This design was run with a modified .lib file in place of the original IHP SG13G2 PDK's. Gate delays, capacitances and power were changed (see the excerpt below), so these are not the results of the original IHP SG13G2. The PDK's .lef, .gds and wire RC files are unchanged.

==> src/rtl/cache_ctrl.sv <==
// ---------------------------------------------------------------------------
// cache_ctrl
//
// Purpose:
//    Cache management FSM between the CPU memory stage and a 2-way
//    set-associative cache storage array. A lookup takes two cycles
//    (present address, then check the registered hit). On a miss the CPU is
//    stalled. A dirty victim line is written back word by word. The line is
//    then refilled from main memory, and the held request is replayed so it
//    hits.
//
// Ports:
//    clk, rst            clock, asynchronous active-high reset
//    addr_rw             CPU byte address (held while stall=1)
//    en_r / en_w         CPU load / store request (store wins)
//    u_b_h_w             RV32I width/sign code of the access
//    data_w / data_r     CPU store data / CPU load data
//    stall               CPU must hold its request
//    cache_addr          address presented to the cache array
//    cache_load          lookup strobe for a load
//    cache_store         full-word refill write strobe
//    cache_edit          CPU store (merge) strobe
//    cache_invalid       invalidate strobe (unused, tied low)
//    cache_u_b_h_w       width code to the cache
//    cache_din           write data to the cache
//    cache_hit           registered cache status for the last address
//    cache_valid         registered valid bit of the selected/victim line
//    cache_dirty         registered dirty bit of the selected/victim line
//    cache_tag           registered tag of the victim line
//    cache_dout          registered cache read data
//    mem_cs_o, mem_we_o  main memory request / write enable
//    mem_addr_o          word-aligned memory address
//    mem_data_o          memory write data
//    mem_data_i          memory read data (valid with mem_ack_i)
//    mem_ack_i           single-cycle completion of a memory transfer
// ---------------------------------------------------------------------------
module cache_ctrl #(
   parameter int ADDR_BITS           = 32,
   parameter int TAG_BITS            = 23,
   parameter int SET_INDEX_WIDTH     = 5,
   parameter int ELEMENT_WORDS_WIDTH = 2,
   parameter int WORD_BYTES_WIDTH    = 2
) (
   input  logic                       clk,
   input  logic                       rst,
   input  logic [ADDR_BITS-1:0]       addr_rw,
   input  logic                       en_r,
   input  logic                       en_w,
   input  logic [2:0]                 u_b_h_w,
   input  logic [31:0]                data_w,
   output logic [31:0]                data_r,
   output logic                       stall,
   output logic [ADDR_BITS-1:0]       cache_addr,
   output logic                       cache_load,
   output logic                       cache_store,
   output logic                       cache_edit,
   output logic                       cache_invalid,
   output logic [2:0]                 cache_u_b_h_w,
   output logic [31:0]                cache_din,
   input  logic                       cache_hit,
   input  logic                       cache_valid,
   input  logic                       cache_dirty,
   input  logic [TAG_BITS-1:0]        cache_tag,
   input  logic [31:0]                cache_dout,
   output logic                       mem_cs_o,
   output logic                       mem_we_o,
   output logic [ADDR_BITS-1:0]       mem_addr_o,
   output logic [31:0]                mem_data_o,
   input  logic [31:0]                mem_data_i,
   input  logic                       mem_ack_i
);

   localparam int OFFSET_BITS = ELEMENT_WORDS_WIDTH + WORD_BYTES_WIDTH;
   localparam logic [ELEMENT_WORDS_WIDTH-1:0] CNT_ONE  = 1;
   localparam logic [ELEMENT_WORDS_WIDTH-1:0] CNT_LAST = '1;
   localparam logic [2:0] WIDTH_WORD = 3'b010;

   typedef enum logic [2:0] {
      S_IDLE,
      S_CHECK,
      S_BK_RD,
      S_BK_WR,
      S_FILL
   } state_t;

   state_t                         r_state;
   state_t                         w_state_next;
   logic [ELEMENT_WORDS_WIDTH-1:0] r_word_cnt;
   logic [ELEMENT_WORDS_WIDTH-1:0] w_word_cnt_next;
   logic [TAG_BITS-1:0]            r_victim_tag;
   logic [TAG_BITS-1:0]            w_victim_tag_next;
   logic [31:0]                    r_data_r;
   logic [31:0]                    w_data_r_next;

   logic                           w_req;
   logic [TAG_BITS-1:0]            w_addr_tag;
   logic [SET_INDEX_WIDTH-1:0]     w_addr_index;
   logic [ADDR_BITS-1:0]           w_line_addr;
   logic [ADDR_BITS-1:0]           w_victim_addr;
   logic                           w_last_word;

   assign w_req        = en_r | en_w;
   assign w_addr_tag   = addr_rw[ADDR_BITS-1 -: TAG_BITS];
   assign w_addr_index = addr_rw[OFFSET_BITS +: SET_INDEX_WIDTH];
   assign w_last_word  = (r_word_cnt == CNT_LAST);

   // Word currently being moved, in the requested line and in the victim line
   assign w_line_addr   = {w_addr_tag, w_addr_index, r_word_cnt, {WORD_BYTES_WIDTH{1'b0}}};
   assign w_victim_addr = {r_victim_tag, w_addr_index, r_word_cnt, {WORD_BYTES_WIDTH{1'b0}}};

   // The only cycle a request is not stalled is the check cycle that hits
   assign stall         = w_req & ~((r_state == S_CHECK) & cache_hit);
   assign cache_invalid = 1'b0;

   always_ff @(posedge clk or posedge rst) begin
      if (rst) begin
         r_state      <= S_IDLE;
         r_word_cnt   <= '0;
         r_victim_tag <= '0;
         r_data_r     <= '0;
      end else begin
         r_state      <= w_state_next;
         r_word_cnt   <= w_word_cnt_next;
         r_victim_tag <= w_victim_tag_next;
         r_data_r     <= w_data_r_next;
      end
   end

   always_comb begin
      w_state_next      = r_state;
      w_word_cnt_next   = r_word_cnt;
      w_victim_tag_next = r_victim_tag;
      w_data_r_next     = r_data_r;
      data_r            = r_data_r;
      cache_addr        = addr_rw;
      cache_load        = 1'b0;
      cache_store       = 1'b0;
      cache_edit        = 1'b0;
      cache_u_b_h_w     = WIDTH_WORD;
      cache_din         = data_w;
      mem_cs_o          = 1'b0;
      mem_we_o          = 1'b0;
      mem_addr_o        = w_line_addr;
      mem_data_o        = cache_dout;

      case (r_state)
         S_IDLE: begin
            cache_u_b_h_w = u_b_h_w;
            // Strobes are masked while reset is held so the array sees no
            // access even if the CPU keeps a request up through reset.
            cache_edit    = en_w & ~rst;
            cache_load    = en_r & ~en_w & ~rst;
            if (w_req) begin
               w_state_next = S_CHECK;
            end
         end

         S_CHECK: begin
            cache_u_b_h_w = u_b_h_w;
            if (cache_hit) begin
               data_r        = cache_dout;
               w_data_r_next = cache_dout;
               w_state_next  = S_IDLE;
            end else if (cache_valid & cache_dirty) begin
               w_victim_tag_next = cache_tag;
               w_word_cnt_next   = '0;
               w_state_next      = S_BK_RD;
            end else begin
               w_word_cnt_next = '0;
               w_state_next    = S_FILL;
            end
         end

         S_BK_RD: begin
            // The requested tag misses, so the array returns the victim
            // way's word at this offset on cache_dout next cycle.
            cache_addr   = w_line_addr;
            w_state_next = S_BK_WR;
         end

         S_BK_WR: begin
            cache_addr = w_line_addr;
            mem_cs_o   = 1'b1;
            mem_we_o   = 1'b1;
            mem_addr_o = w_victim_addr;
            if (mem_ack_i) begin
               if (w_last_word) begin
                  w_word_cnt_next = '0;
                  w_state_next    = S_FILL;
               end else begin
                  w_word_cnt_next = r_word_cnt + CNT_ONE;
                  w_state_next    = S_BK_RD;
               end
            end
         end

         S_FILL: begin
            mem_cs_o = 1'b1;
            if (mem_ack_i) begin
               cache_store = 1'b1;
               cache_addr  = w_line_addr;
               cache_din   = mem_data_i;
               if (w_last_word) begin
                  // Request is still held: IDLE replays the lookup
                  w_state_next = S_IDLE;
               end else begin
                  w_word_cnt_next = r_word_cnt + CNT_ONE;
               end
            end
         end

         default: begin
            w_state_next = S_IDLE;
         end
      endcase
   end

endmodule
==> config.mk <==
export PLATFORM = ihp-sg13g2
export DESIGN_NAME = cache_ctrl
export DESIGN_NICKNAME = d
export VERILOG_FILES = /design/src/rtl/cache_ctrl.sv
export SDC_FILE = /design/constraint.sdc
export NUM_CORES = 1
export LEC_CHECK = 0
export CAP_MARGIN = 20
export CORE_ASPECT_RATIO = 2
export CORE_MARGIN = 20
export CORE_UTILIZATION = 52
export CTS_CLUSTER_DIAMETER = 30
export DETAILED_ROUTE_END_ITERATION = 12
export DONT_BUFFER_PORTS = 1
export GPL_ROUTABILITY_DRIVEN = 0
export HOLD_SLACK_MARGIN = 0.02
export LIB_FILES = /design/modified/sg13g2_stdcell_typ_1p20V_25C.lib
export PLACE_DENSITY_LB_ADDON = 0.3
export SYNTH_ARGS = -nofsm -noshare
export SYNTH_HDL_FRONTEND = slang
export SYNTH_SLANG_ARGS = --single-unit
==> constraint.sdc <==
create_clock -name clk -period 2.2 [get_ports clk]
set_input_delay 0.55 -clock clk [delete_from_list [all_inputs] [get_ports clk]]
set_output_delay 0.55 -clock clk [all_outputs]
set_load 0.02 [all_outputs]
==> ihp-sg13g2_excerpts/config.mk <==
# Some lines of ihp-sg13g2/config.mk
# A value set with ?= is a default, which the design's own settings replace.
export DONT_USE_CELLS += \
sg13g2_lgcp_1 \
sg13g2_sighold \
sg13g2_slgcp_1 \
sg13g2_dfrbp_2
export IO_PLACER_V ?= Metal2
export IO_PLACER_H ?= Metal3
export MIN_ROUTING_LAYER    ?= Metal2
export MAX_ROUTING_LAYER    ?= Metal5
==> ihp-sg13g2_excerpts/tech.lef <==
# Some lines of ihp-sg13g2/lef/sg13g2_tech.lef
LAYER Metal1
  TYPE ROUTING ;
  DIRECTION HORIZONTAL ;
  PITCH 0.42 ;
  WIDTH 0.16 ;
END Metal1
LAYER Metal2
  TYPE ROUTING ;
  DIRECTION VERTICAL ;
  PITCH 0.48 ;
  WIDTH 0.20 ;
END Metal2
LAYER Metal3
  TYPE ROUTING ;
  DIRECTION HORIZONTAL ;
  PITCH 0.42 ;
  WIDTH 0.20 ;
END Metal3
LAYER Metal4
  TYPE ROUTING ;
  DIRECTION VERTICAL ;
  PITCH 0.48 ;
  WIDTH 0.20 ;
END Metal4
LAYER Metal5
  TYPE ROUTING ;
  DIRECTION HORIZONTAL ;
  PITCH 0.42 ;
  WIDTH 0.20 ;
END Metal5
# Some lines of ihp-sg13g2/lef/sg13g2_stdcell.lef
SITE CoreSite
  CLASS CORE ;
  SIZE 0.48 BY 3.78 ;
END CoreSite
==> ihp-sg13g2_excerpts/setRC.tcl <==
# Some lines of ihp-sg13g2/setRC.tcl
# Resistance in kohm and capacitance in pF, per um of wire. Final timing uses extracted values instead.
set_layer_rc -layer Metal2 -resistance 2.53519E-03 -capacitance 1.69121E-04
set_layer_rc -layer Metal3 -resistance 1.54329E-03 -capacitance 1.82832E-04
set_layer_rc -layer Metal4 -resistance 6.31424E-04 -capacitance 1.66454E-04
set_layer_rc -layer Metal5 -resistance 6.84051E-04 -capacitance 8.57431E-05
set_wire_rc -signal -resistance 2.07259E-03 -capacitance 1.73072E-04
set_wire_rc -clock -resistance 2.48603E-03 -capacitance 1.44812E-04
==> ihp-sg13g2_excerpts/modified/cells.lib <==
/* modified .lib (not the original values) */
/* An excerpt, not the whole library; the values are the modified ones that the flow read. It holds,
   for a selection of cell families, the type with the most instances after synthesis of the first
   run. Some cells of the worst setup path after synthesis of the first run are included. Delay
   tables are given for some arcs of that path, cut to the rows and columns near its slews and
   loads. Of an arc's conditions, only those that set its delay on the path are kept. The other
   tables are samples, cut to their first index points. Everything else is left out. */
/* /design/modified/sg13g2_stdcell_typ_1p20V_25C.lib (modified) */
library (sg13g2_stdcell_typ_1p20V_25C) {
  delay_model : table_lookup;
  capacitive_load_unit (1,pf);
  leakage_power_unit : "1pW";
  time_unit : "1ns";
  voltage_unit : "1V";
  input_threshold_pct_fall : 50;
  input_threshold_pct_rise : 50;
  nom_voltage : 1.2;
  output_threshold_pct_fall : 50;
  output_threshold_pct_rise : 50;
  slew_lower_threshold_pct_fall : 20;
  slew_lower_threshold_pct_rise : 20;
  slew_upper_threshold_pct_fall : 80;
  slew_upper_threshold_pct_rise : 80;
  power_lut_template (POWER_7x7ds1) {
    variable_1 : input_transition_time;
    variable_2 : total_output_net_capacitance;
  }
  lu_table_template (TIMING_DELAY_7x7ds1) {
    variable_1 : input_net_transition;
    variable_2 : total_output_net_capacitance;
  }
  power_lut_template (passive_POWER_7x1ds1) {
    variable_1 : input_transition_time;
  }
  cell (sg13g2_a22oi_1) {
    area : 10.8486;
    cell_leakage_power : 76.3758;
    pin (Y) {
      direction : "output";
      function : "!((A1*A2)+(B1*B2))";
      timing () {
        related_pin : "A1";
        timing_sense : negative_unate;
        timing_type : combinational;
        cell_rise (TIMING_DELAY_7x7ds1) {
          index_1 ("0.0186, 0.0966");
          index_2 ("0.001, 0.0234");
          values ( \
            "0.0654311, 0.224515", \
            "0.0992539, 0.264816" \
          );
        }
      }
    }
    pin (A1) {
      direction : "input";
      capacitance : 0.00285532;
    }
    pin (A2) {
      direction : "input";
      capacitance : 0.00284803;
    }
    pin (B1) {
      direction : "input";
      capacitance : 0.00279484;
    }
    pin (B2) {
      direction : "input";
      capacitance : 0.00277416;
    }
  }
  cell (sg13g2_and2_1) {
    area : 9.072;
    cell_leakage_power : 162.38;
    pin (X) {
      direction : "output";
      function : "(A*B)";
      timing () {
        related_pin : "A";
        timing_sense : positive_unate;
        timing_type : combinational;
        cell_rise (TIMING_DELAY_7x7ds1) {
          index_1 ("0.0186, 0.0966");
          index_2 ("0.001, 0.0234");
          values ( \
            "0.100109, 0.203974", \
            "0.148716, 0.25405" \
          );
        }
      }
    }
    pin (A) {
      direction : "input";
      capacitance : 0.00254256;
    }
    pin (B) {
      direction : "input";
      capacitance : 0.00253612;
    }
  }
  cell (sg13g2_buf_1) {
    area : 7.2576;
    cell_leakage_power : 60.6744;
    pin (X) {
      direction : "output";
      function : "A";
      internal_power () {
        related_pin : "A";
        rise_power (POWER_7x7ds1) {
          index_1 ("0.0186, 0.0966");
          index_2 ("0.001, 0.0234");
          values ( \
            "0.00445725, 0.00477705", \
            "0.00424558, 0.00450771" \
          );
        }
      }
    }
    pin (A) {
      direction : "input";
      capacitance : 0.00233129;
    }
  }
  cell (sg13g2_buf_2) {
    area : 9.072;
    pin (X) {
      direction : "output";
      function : "A";
      timing () {
        related_pin : "A";
        timing_sense : positive_unate;
        timing_type : combinational;
        cell_rise (TIMING_DELAY_7x7ds1) {
          index_1 ("0.0186, 0.0966");
          index_2 ("0.001, 0.0468, 0.078");
          values ( \
            "0.0818597, 0.184255, 0.248152", \
            "0.136522, 0.240496, 0.304322" \
          );
        }
      }
    }
    pin (A) {
      direction : "input";
      capacitance : 0.00269784;
    }
  }
  cell (sg13g2_dfrbpq_1) {
    area : 48.9888;
    cell_leakage_power : 403.308;
    pin (Q) {
      direction : "output";
      function : "IQ";
      timing () {
        related_pin : "CLK";
        timing_sense : non_unate;
        timing_type : rising_edge;
        cell_rise (TIMING_DELAY_7x7ds1) {
          index_1 ("0.0186, 0.0966");
          index_2 ("0.001, 0.0234");
          values ( \
            "0.148496, 0.210478", \
            "0.184189, 0.246717" \
          );
        }
      }
    }
    pin (CLK) {
      direction : "input";
      capacitance : 0.00229883;
      internal_power () {
        rise_power (passive_POWER_7x1ds1) {
          index_1 ("0.0186, 0.0966");
          values ( \
            "0.0130352, 0.0125794" \
          );
        }
      }
    }
    pin (D) {
      direction : "input";
      capacitance : 0.00117828;
    }
    pin (RESET_B) {
      direction : "input";
      capacitance : 0.00422193;
    }
    ff (IQ,IQN) {
      clear : "RESET_B'";
      clocked_on : "CLK";
      next_state : "D";
    }
  }
  cell (sg13g2_inv_1) {
    area : 5.4432;
    cell_leakage_power : 52.9227;
    pin (Y) {
      direction : "output";
      function : "!(A)";
      timing () {
        related_pin : "A";
        timing_sense : negative_unate;
        timing_type : combinational;
        cell_fall (TIMING_DELAY_7x7ds1) {
          index_1 ("0.0186, 0.0966, 0.174");
          index_2 ("0.001, 0.0234, 0.039");
          values ( \
            "0.0198838, 0.0721482, 0.106608", \
            "0.0396842, 0.11785, 0.155482", \
            "0.0504068, 0.151895, 0.196172" \
          );
        }
      }
    }
    pin (A) {
      direction : "input";
      capacitance : 0.0026954;
    }
  }
  cell (sg13g2_mux2_1) {
    area : 18.144;
    cell_leakage_power : 221.705;
    pin (X) {
      direction : "output";
      function : "(!S*A0)+(S*A1)";
      timing () {
        related_pin : "S";
        timing_sense : negative_unate;
        timing_type : combinational;
        when : "(A0 * !A1)";
        cell_fall (TIMING_DELAY_7x7ds1) {
          index_1 ("0.0966, 0.174, 0.3294, 0.6408");
          index_2 ("0.001, 0.0234, 0.039");
          values ( \
            "0.194351, 0.268937, 0.309898", \
            "0.218391, 0.292843, 0.333973", \
            "0.252874, 0.327432, 0.368449", \
            "0.303311, 0.377897, 0.419021" \
          );
        }
      }
      internal_power () {
        related_pin : "S";
        rise_power (POWER_7x7ds1) {
          index_1 ("0.0186, 0.0966");
          index_2 ("0.001, 0.0234, 0.039");
          values ( \
            "0.00753372, 0.00784962, 0.00787244", \
            "0.00745791, 0.00775779, 0.00780626" \
          );
        }
      }
    }
    pin (A0) {
      direction : "input";
      capacitance : 0.00286397;
    }
    pin (A1) {
      direction : "input";
      capacitance : 0.00297115;
    }
    pin (S) {
      direction : "input";
      capacitance : 0.00520182;
    }
  }
  cell (sg13g2_nand3_1) {
    area : 9.072;
    cell_leakage_power : 92.4159;
    pin (Y) {
      direction : "output";
      function : "!(A*B*C)";
      timing () {
        related_pin : "A";
        timing_sense : negative_unate;
        timing_type : combinational;
        cell_rise (TIMING_DELAY_7x7ds1) {
          index_1 ("0.0186, 0.0966");
          index_2 ("0.001, 0.0234, 0.039");
          values ( \
            "0.0415021, 0.144807, 0.214854", \
            "0.0798566, 0.214436, 0.286735" \
          );
        }
      }
    }
    pin (A) {
      direction : "input";
      capacitance : 0.00227502;
    }
    pin (B) {
      direction : "input";
      capacitance : 0.0023775;
    }
    pin (C) {
      direction : "input";
      capacitance : 0.00235354;
    }
  }
  cell (sg13g2_nor3_1) {
    area : 9.072;
    pin (Y) {
      direction : "output";
      function : "!(A+B+C)";
      timing () {
        related_pin : "B";
        timing_sense : negative_unate;
        timing_type : combinational;
        cell_rise (TIMING_DELAY_7x7ds1) {
          index_1 ("0.0186, 0.0966");
          index_2 ("0.001, 0.0234, 0.039");
          values ( \
            "0.0634826, 0.240447, 0.362167", \
            "0.0858698, 0.266016, 0.388063" \
          );
        }
      }
    }
    pin (A) {
      direction : "input";
      capacitance : 0.0021378;
    }
    pin (B) {
      direction : "input";
      capacitance : 0.0021458;
    }
    pin (C) {
      direction : "input";
      capacitance : 0.00205812;
    }
  }
  cell (sg13g2_nor4_1) {
    area : 10.8864;
    cell_leakage_power : 116.721;
    pin (Y) {
      direction : "output";
      function : "!(A+B+C+D)";
    }
    pin (A) {
      direction : "input";
      capacitance : 0.00212059;
    }
    pin (B) {
      direction : "input";
      capacitance : 0.00213213;
    }
    pin (C) {
      direction : "input";
      capacitance : 0.00211035;
    }
    pin (D) {
      direction : "input";
      capacitance : 0.00201114;
    }
  }
  cell (sg13g2_o21ai_1) {
    area : 9.072;
    cell_leakage_power : 81.0496;
    pin (Y) {
      direction : "output";
      function : "!((A1+A2)*B1)";
      timing () {
        related_pin : "A1";
        timing_sense : negative_unate;
        timing_type : combinational;
        cell_rise (TIMING_DELAY_7x7ds1) {
          index_1 ("0.0186, 0.0966");
          index_2 ("0.001, 0.0234");
          values ( \
            "0.100931, 0.337677", \
            "0.143976, 0.386608" \
          );
        }
      }
    }
    pin (A1) {
      direction : "input";
      capacitance : 0.0023938;
    }
    pin (A2) {
      direction : "input";
      capacitance : 0.00237183;
    }
    pin (B1) {
      direction : "input";
      capacitance : 0.00227884;
    }
  }
  cell (sg13g2_or2_1) {
    area : 9.072;
    cell_leakage_power : 132.129;
    pin (X) {
      direction : "output";
      function : "(A+B)";
      timing () {
        related_pin : "A";
        timing_sense : positive_unate;
        timing_type : combinational;
        cell_rise (TIMING_DELAY_7x7ds1) {
          index_1 ("0.0186, 0.0966, 0.174");
          index_2 ("0.001, 0.0234, 0.039");
          values ( \
            "0.054112, 0.117447, 0.159143", \
            "0.0897892, 0.153627, 0.195373", \
            "0.112797, 0.177469, 0.219177" \
          );
        }
      }
    }
    pin (A) {
      direction : "input";
      capacitance : 0.00180219;
    }
    pin (B) {
      direction : "input";
      capacitance : 0.0016769;
    }
  }
  cell (sg13g2_tielo) {
    area : 7.2576;
    cell_leakage_power : 53.7986;
    pin (L_LO) {
      direction : "output";
      function : "0";
    }
  }
}
The following results are with the modified .lib, not the original.
* Use of the excerpt's cells after synthesis of the first run *
cells by type
  cell              number  area of all instances (um^2)
  mux2_1            114     2068.4
  buf_1             71      515.3
  dfrbpq_1          60      2939.3
  buf_2             9       81.6
  inv_1             8       43.5
  o21ai_1           6       54.4
  and2_1            5       45.4
  nor4_1            4       43.5
  nand3_1           4       36.3
  a22oi_1           2       21.7
  nor3_1            1       9.1
  or2_1             1       9.1
  tielo             1       7.3
  other types (11)  24      250.4
  total             310     6125.3

* Worst setup path after synthesis of the first run, arc by arc *
No wires, ideal clock.

start of the path
  path kind = in2out
  arrival at the input port = 0.5500 ns

arcs
  cell    arc   transitions  slew at the input (ns)  fanout  load capacitance (pF)  arc delay (ns)  arrival at the output (ns)
  inv_1   A->Y  rise->fall   0.0000                  4       0.0100                 0.0338          0.5838
  nor3_1  B->Y  fall->rise   0.0331                  1       0.0027                 0.0814          0.6652
  buf_2   A->X  rise->rise   0.0728                  7       0.0261                 0.1766          0.8418
  buf_2   A->X  rise->rise   0.0951                  10      0.0672                 0.2812          1.1230
  mux2_1  S->X  rise->fall   0.2126                  1       0.0200                 0.2901          1.4131

end of the path
  arrival time = 1.4131 ns
  required time = 1.6500 ns
  slack = 0.2369 ns

The following results are with the modified .lib, not the original.
==> results.sh, run 1 <==
export IMPL_p_sw_share_pct=24.9
export IMPL_h_tree_depth=4
export IMPL_synthFlopType="dfrbpq_1"
export IMPL_grt_pass1_wl_um=21000
export IMPL_vias=2127
export IMPL_cts_root_buf="buf_8"
export IMPL_num_tap_cells=0
export IMPL_cts_clk_slew_worst_paths_ps=40
export IMPL_pwr_share_seq_pct=50.4
export IMPL_cts_sinks=60
export IMPL_syn2layout_area_growth_pct=13.5
export IMPL_grt_pass1_vias=2384
export IMPL_yosysTopAreaCellShare_pct=48.0
export IMPL_drv_fanout=1
export IMPL_slew_headroom_pct=71.8
export IMPL_grt_overflow=0
export IMPL_dp_cells=267
export IMPL_drc_errors=0
export IMPL_ys_ff_latch=60
export IMPL_worst_setup_path_start_kind="register"
export IMPL_drive_above_1_share_pct=35.5
export IMPL_start_util_pct=54.4
export IMPL_ys_top_cells_by_count="mux2_1 (114), buf_1 (71), dfrbpq_1 (60)"
export IMPL_synth_top_area_cell="dfrbpq_1"
export IMPL_slew_viol_final=0
export IMPL_hold_path_class="input port to register"
export IMPL_die_area_um2=22600
export IMPL_fin_nets=461
export IMPL_insertion_delay_ps=450
export IMPL_violations="max-fanout violations"
export IMPL_yosysUniqueCellTypes=24
export IMPL_required_ps=1650
export IMPL_rows=39
export IMPL_die_width_um=117
export IMPL_coreArea_um2=11300
export IMPL_syn_area_um2=6130
export IMPL_drtIter0Drc=99
export IMPL_rsz0062_at_grt="yes"
export IMPL_final_antenna_net_count=0
export IMPL_grt_total_usage_pct=9.18
export IMPL_io_pins=332
export IMPL_synth_area_leaders="dfrbpq_1 (48%), mux2_1 (34%), buf_1 (8.4%)"
export IMPL_wl_per_cell_um=50.3
export IMPL_first_pass_iters=4
export IMPL_cts_buffers=17
export IMPL_p_int_w=0.00412
export IMPL_vias_per_cell=7.07
export IMPL_power_density_nw_per_um2=789
export IMPL_status="finished, violations left"
export IMPL_yosysMostFrequentCell="mux2_1"
export IMPL_fin_crit_ps=2110
export IMPL_seq_area_frac_synth_pct=48.0
export IMPL_p_leak_nw=293
export IMPL_final_cells=301
export IMPL_die_h_um=193
export IMPL_final_util_pct=61.8
export IMPL_fillers=525
export IMPL_cts_tree="built"
export IMPL_power_frac_clock_pct=22.8
export IMPL_cap_viol_max_count=0
export IMPL_io_buffers=0
export IMPL_p_comb_share_pct=26.7
export IMPL_hold_viol=0
export IMPL_peakVddDrop_uv=7330
export IMPL_worstPathArrival_ps=1560
export IMPL_final_area_um2=6950
export IMPL_yosysWarnings=1
export IMPL_crit_fanout=8
export IMPL_grt_max_degree=17
export IMPL_synthCells=310
export IMPL_drt_wl_total_um=15100
export IMPL_worstMarginPinSlew_ps=706
export IMPL_grt_antenna_before_repair=0
export IMPL_fin_skew_ps=6.73
export IMPL_cp_end_kind="primary output"
export IMPL_setup_viol=0
export IMPL_hpwl_um=12800
export IMPL_p_total_w=0.00548
export IMPL_crit_type="register to primary output"
export IMPL_syn_avg_cell_area_um2=19.8
export IMPL_period_share_pct=95.7
export IMPL_diodes=0
export IMPL_cts_max_path_buffers=2
export IMPL_max_freq_mhz=475
export IMPL_switchingPower_w=0.00136
export IMPL_dpl_cell_area_um2=5810
## power by group through the flow
stage          Clock, W  Sequential (W)  Combinational (W)
2_1_floorplan         0         0.00274            0.00115
3_3_place_gp          0         0.00279            0.00133
3_5_place_dp          0         0.00279            0.00133
4_1_cts         0.00127         0.00277            0.00142
5_1_grt         0.00131         0.00281            0.00159
6_report        0.00125         0.00277            0.00147
## placed cells by master, fill, tap and decap left out, drive strengths merged, types with 3 or more instances in the layout
master  instances
o21ai           6
mux2          114
and2            5
nor4            4
inv             8
tielo           3
dfrbpq         60
buf            74
nor2            4
nand3           4
nand2           4
## flip-flops by register name, indices dropped and copies added (netlist names)
signal        count
r_data_r         32
r_victim_tag     23
r_state           3
r_word_cnt        2
## through the flow
stage / setup TNS (ps) / hold WS, ps / setup WS, ps
after CTS: 0 / 213 / 0.828
final: 0 / 230 / 94.0
after global placement: 0 / 312 / 124
after global routing: -87.7 / 196 / -26.3
after detailed placement: 0 / 314 / 91.0
after floorplan: 0 / 302 / 237
## area by class of cell
type,count,area (um2),area share (%)
repair buffers,53,581,8.35
clock buffers,21,778,11.2
tie cells,3,21.8,0.313
multi-input cells,156,2590,37.2
inverters,8,43.5,0.626
flip-flops and latches,60,2940,42.3
## worst max-delay path, cell delays in order (launching register included)
cell	delay [ps]
dfrbpq_1	200
or2_2	170
nor3_2	160
buf_8	190
buf_8	140
mux2_1	250
## kinds of logic (layout without fill, tap and decap cells)
family / Yosys count / after routing / synth area share (%)
other cells: 1 / 3 / 0.118
flops: 60 / 60 / 48.0
mux: 114 / 114 / 33.8
buf+inv: 93 / 82 / 11.6
compound gates: 12 / 12 / 1.98
simple gates: 30 / 30 / 4.50
## worst paths after layout
path	to	slack, ps	depth (start not counted)	from
max	cache_din[17]	90	5	r_state[0]
min	r_victim_tag[0]	230	1	cache_tag[0]
max reg2reg	r_state[1]	450	6	r_state[2]
min reg2reg	r_victim_tag[21]	320	1	r_victim_tag[21]
max in group asynchronous	r_victim_tag[13]	1260	3	rst
min in group asynchronous	r_state[2]	350	1	rst
## per-layer routing
metal	wire length [um]	vias up	share of wire, %	global-route usage (%)
Metal4	196	0	1.3	0.406
Metal5	0	-	0	0
Metal1	-	1035	-	-
Metal3	7150	43	47	15.1
Metal2	7790	1049	51	22.2
## timing repair
item,CTS,global route
gates resized for setup,37,52
endpoints found under the setup margin,70,81
hold buffers,0,0
setup buffers,6,8
pin swaps,1,3
(Power assumes the default switching activity.)
==> run 2, diff against run 1 <==
- clock period: 2.2 -> 1.85 ns (I/O delays scaled with it)
The following results are with the modified .lib, not the original.
==> run 2 against run 1 <==
Net effect: the run ends with max-fanout violations, negative setup slack unresolved; combinational power increased by 37%; count of clock-buffer cells in the layout unchanged; power increased by 24%; register-to-register slack got worse by 220 ps; hold slack got worse by 81 ps.
==> results.sh, run 2 (same netlist as run 1, synthesis figures left out) <==
export IMPL_worst_slack_ps=-154
export IMPL_worstPathArrival_ps=1540
export IMPL_grt_max_degree=17
export IMPL_h_tree_depth=4
export IMPL_reg2reg_depth=9
export IMPL_num_tap_cells=0
export IMPL_setup_viol=95
export IMPL_crit_type="register to primary output"
export IMPL_cts_root_buf="buf_8"
export IMPL_slew_headroom_pct=82.3
export IMPL_drv_fanout=1
export IMPL_max_freq_mhz=499
export IMPL_whs_path_depth=1
export IMPL_first_pass_iters=4
export IMPL_worstMarginPinSlew_ps=445
export IMPL_hpwl_um=12800
export IMPL_peakVddDrop_uv=8480
export IMPL_coreArea_um2=11300
export IMPL_final_cell_mix="mux2_2 (89), dfrbpq_1 (57), buf_1 (37)"
export IMPL_cp_end_kind="primary output"
export IMPL_die_area_um2=22600
export IMPL_fin_skew_ps=4.65
export IMPL_grt_pass1_vias=2415
export IMPL_crit_family="buffers and inverters"
export IMPL_cts_max_path_buffers=2
export IMPL_cpPeakStageDelay_ps=240
export IMPL_dp_cells=274
export IMPL_crit_fanout=8
export IMPL_drtIter0Drc=111
export IMPL_vias_per_cell=7.03
export IMPL_cp_depth=6
export IMPL_worst_setup_path_start_kind="register"
export IMPL_io_buffers=0
export IMPL_cts_sinks=60
export IMPL_cts_clk_slew_worst_paths_ps=40
export IMPL_final_cells=310
export IMPL_grt_overflow=0
export IMPL_grt_pass1_wl_um=21400
export IMPL_status="finished, violations left"
export IMPL_top_register="r_data_r"
export IMPL_rsz0062_at_grt="yes"
export IMPL_worstPathCellList="buf_1 -> inv_2 -> nor3_2 -> buf_8 -> buf_16 -> mux2_2"
export IMPL_violations="max-fanout violations, negative setup slack"
export IMPL_drive_above_1_share_pct=47.1
export IMPL_diodes=0
export IMPL_die_width_um=117
export IMPL_reg2reg_slack_ps=230
export IMPL_reg_top3="r_data_r (32), r_victim_tag (23), r_state (3)"
export IMPL_die_h_um=193
export IMPL_slew_viol_final=0
export IMPL_drt_wl_total_um=15700
export IMPL_rows=39
export IMPL_drc_errors=0
export IMPL_cts_tree="built"
export IMPL_dpl_cell_area_um2=5950
export IMPL_cap_viol_max_count=0
export IMPL_insertion_delay_ps=450
export IMPL_final_antenna_net_count=0
export IMPL_syn2layout_area_growth_pct=22.1
export IMPL_cts_hold_buf=0
export IMPL_fin_nets=470
export IMPL_cts_buffers=17
export IMPL_final_util_pct=66.5
export IMPL_hold_viol=0
export IMPL_fin_tns_setup_ps=-9570
export IMPL_final_area_um2=7480
export IMPL_grt_total_usage_pct=9.39
export IMPL_vias=2179
export IMPL_cp_buffers_inverters=4
export IMPL_slowest_stage="mux2_2"
export IMPL_final_common_cell="mux2_2"
export IMPL_wl_per_cell_um=50.6
export IMPL_grt_antenna_before_repair=0
export IMPL_hold_path_class="input port to register"
export IMPL_start_util_pct=54.4
export IMPL_fin_crit_ps=2000
export IMPL_largest_register_ffs=32
export IMPL_period_share_pct=108
export IMPL_io_pins=332
export IMPL_required_ps=1390
export IMPL_p_leak_nw=274
export IMPL_power_density_nw_per_um2=911
export IMPL_fillers=472
-- run 2: cell types whose count changed in the layout (fill, tap and decap cells not counted), sizes merged --
cell / before / now
buf: 74 / 83
-- run 2: final cells by class --
class / instances / area (um2) / share of cell area, %
Sequential cell: 60 / 2940 / 39.4
Multi-Input combinational cell: 156 / 2640 / 35.3
Timing Repair Buffer: 62 / 1030 / 13.8
Clock buffer: 21 / 778 / 10.4
Inverter: 8 / 59.9 / 0.800
Tie cell: 3 / 21.8 / 0.291
-- run 2: through the flow --
step	setup WS (ps)	hold slack, ps	total power [W]
2_1_floorplan	61.9	302	0.00463
4_1_cts	-196	126	0.00681
3_3_place_gp	-4.63	311	0.00494
3_5_place_dp	-14.5	314	0.00496
5_1_grt	-263	119	0.00708
6_report	-154	149	0.00681
-- run 2: worst paths after layout --
path                             startpoint                to
max                              r_state[2]     cache_din[14]
min                           cache_tag[18]  r_victim_tag[18]
max reg2reg                      r_state[2]        r_state[1]
min reg2reg                r_victim_tag[11]  r_victim_tag[11]
max in group asynchronous               rst      r_data_r[21]
min in group asynchronous               rst        r_state[2]
-- run 2: routing by layer --
metal	part of all wire, %	track usage, %	up-vias	wire [um]
Metal5	0	0	-	0
Metal4	1.9	0.471	0	299
Metal3	47	15.3	45	7320
Metal2	51	22.9	1080	8050
Metal1	-	-	1054	-
-- run 2: repair_timing --
item,4_1_cts,5_1_grt
endpoints found under the setup margin,94,95
pin swaps,6,4
setup buffers,14,3
endpoints found under the hold margin,0,0
gates resized for setup,133,6
-- run 2: power by group --
group          switching (W)  total [W]  internal, W
sequential          0.000192    0.00330      0.00311
clock               0.000454    0.00150      0.00104
combinational        0.00106    0.00202     0.000959
total                0.00171    0.00681      0.00511
==> run 3, diff against run 2 <==
- CORE_MARGIN: 20 -> default
- CORE_UTILIZATION: 52 -> 40
The following results are with the modified .lib, not the original.
==> run 3 against run 2 <==
Net effect: the flow still finishes with violations (max-fanout violations, negative setup slack); power rose by 0.54%; cell area rose by 1.4%; via count decreased by 1.3%; non-clock buffer count is 2 lower; highest routed layer unchanged.
==> results.sh, run 3 (same netlist as run 1, synthesis figures left out) <==
export IMPL_status="finished, violations left"
export IMPL_violations="max-fanout violations, negative setup slack"
export IMPL_worstPathArrival_ps=1540
export IMPL_slew_viol_final=0
export IMPL_reg_top3="r_data_r (32), r_victim_tag (23), r_state (3)"
export IMPL_cts_max_path_buffers=2
export IMPL_h_tree_depth=4
export IMPL_insertion_delay_ps=450
export IMPL_cts_clk_slew_worst_paths_ps=40
export IMPL_peakVddDrop_uv=4380
export IMPL_drc_errors=0
export IMPL_final_common_cell="mux2_2"
export IMPL_largest_register_ffs=32
export IMPL_coreArea_um2=14800
export IMPL_cts_tree="built"
export IMPL_syn2layout_area_growth_pct=23.9
export IMPL_hold_viol=0
export IMPL_p_int_w=0.00515
export IMPL_crit_type="register to primary output"
export IMPL_vias=2151
export IMPL_fin_crit_ps=2010
export IMPL_drtIter0Drc=70
export IMPL_drive_above_1_share_pct=48.1
export IMPL_top_register="r_data_r"
export IMPL_dpl_cell_area_um2=5990
export IMPL_pwr_share_seq_pct=48.1
export IMPL_cp_buffers_inverters=3
export IMPL_cts_buffers=17
export IMPL_drt_wl_total_um=14800
export IMPL_grt_max_degree=17
export IMPL_grt_pass1_wl_um=21100
export IMPL_worstPathCellList="nand3b_1 -> buf_4 -> buf_8 -> buf_16 -> mux2_2"
export IMPL_cpPeakStageDelay_ps=220
export IMPL_crit_fanout=8
export IMPL_final_antenna_net_count=0
export IMPL_slew_headroom_pct=82.5
export IMPL_rsz0062_at_grt="yes"
export IMPL_die_area_um2=25700
export IMPL_p_sw_share_pct=24.8
export IMPL_vias_per_cell=6.98
export IMPL_p_total_w=0.00685
export IMPL_p_comb_share_pct=30.1
export IMPL_first_pass_iters=4
export IMPL_fillers=777
export IMPL_die_width_um=123
export IMPL_worst_setup_path_start_kind="register"
export IMPL_setup_viol=96
export IMPL_max_freq_mhz=499
export IMPL_p_leak_nw=468
export IMPL_cts_sinks=60
export IMPL_power_density_nw_per_um2=903
export IMPL_multi_input_area_um2=2650
export IMPL_worstMarginPinSlew_ps=440
export IMPL_cp_end_kind="primary output"
export IMPL_num_tap_cells=0
export IMPL_grt_overflow=0
export IMPL_cap_viol_max_count=0
export IMPL_switchingPower_w=0.00170
export IMPL_worst_slack_ps=-156
export IMPL_hold_path_class="input port to register"
export IMPL_start_util_pct=41.4
export IMPL_grt_total_usage_pct=7.80
export IMPL_fin_skew_ps=4.31
export IMPL_drv_fanout=1
export IMPL_final_area_um2=7590
export IMPL_rows=45
export IMPL_fin_nets=468
export IMPL_cts_hold_buf=0
export IMPL_area_sequential_um2=2940
export IMPL_required_ps=1390
export IMPL_power_frac_clock_pct=21.8
export IMPL_final_util_pct=51.3
export IMPL_io_pins=332
export IMPL_grt_pass1_vias=2425
export IMPL_die_h_um=210
export IMPL_slowest_stage="nand3b_1"
export IMPL_wl_per_cell_um=48.2
export IMPL_final_cell_mix="mux2_2 (89), dfrbpq_1 (57), buf_1 (33)"
export IMPL_io_buffers=0
export IMPL_crit_family="buffers and inverters"
export IMPL_cts_root_buf="buf_8"
export IMPL_grt_antenna_before_repair=0
export IMPL_period_share_pct=108
export IMPL_diodes=0
export IMPL_hpwl_um=12300
==> run 3: cell count changes in the layout (fill, tap and decap cells not counted), sizes merged <==
| cell | change |
|---|---|
| buf | -2 |
==> run 3: power by group through the flow <==
stage	sequential [W]	combinational [W]	clock, W
floorplan	0.00326	0.00137	0
global placement	0.00331	0.00165	0
detailed placement	0.00333	0.00165	0
CTS	0.00330	0.00200	0.00152
global route	0.00335	0.00220	0.00157
finish	0.00329	0.00206	0.00149
==> run 3: final cells by class <==
class | count | share of cell area, %
flip-flops and latches | 60 | 38.8
multi-input cells | 156 | 34.9
inverters | 8 | 0.622
repair buffers | 60 | 15.1
tie cells | 3 | 0.287
clock buffers | 21 | 10.3
==> run 3: repair_timing <==
item                                    CTS  global route
hold endpoints to repair                  0             0
endpoints found under the setup margin   95            97
pin swaps                                 4             3
resized for setup                       133            10
setup buffers                            19             4
==> run 3: per-stage QoR <==
step / instances / hold slack, ps / setup TNS (ps) / worst slack, ps
finish: 308 / 143 / -8170 / -156
global route: 308 / 105 / -17670 / -284
CTS: 306 / 115 / -9600 / -214
detailed placement: 269 / 316 / -308 / -44.7
global placement: 269 / 314 / 0 / 1.78
floorplan: 312 / 302 / 0 / 61.9
==> run 3: routing by layer <==
metal / global-route usage [%] / wire (um)
Metal5: 0 / 0
Metal4: 0.0719 / 128
Metal3: 12.2 / 6850
Metal2: 19.9 / 7870
==> run 3: path summary, 6_finish.rpt <==
path,startpoint,to,slack [ps],cells past startpoint
min in group asynchronous,rst,r_data_r[1],270,1
hold / removal,cache_tag[1],r_victim_tag[1],140,1
hold reg to reg,r_victim_tag[1],r_victim_tag[1],320,1
max in group asynchronous,rst,r_victim_tag[17],990,3
setup reg to reg,r_state[0],r_state[2],-20,10
setup / recovery,r_state[2],mem_addr_o[16],-160,5
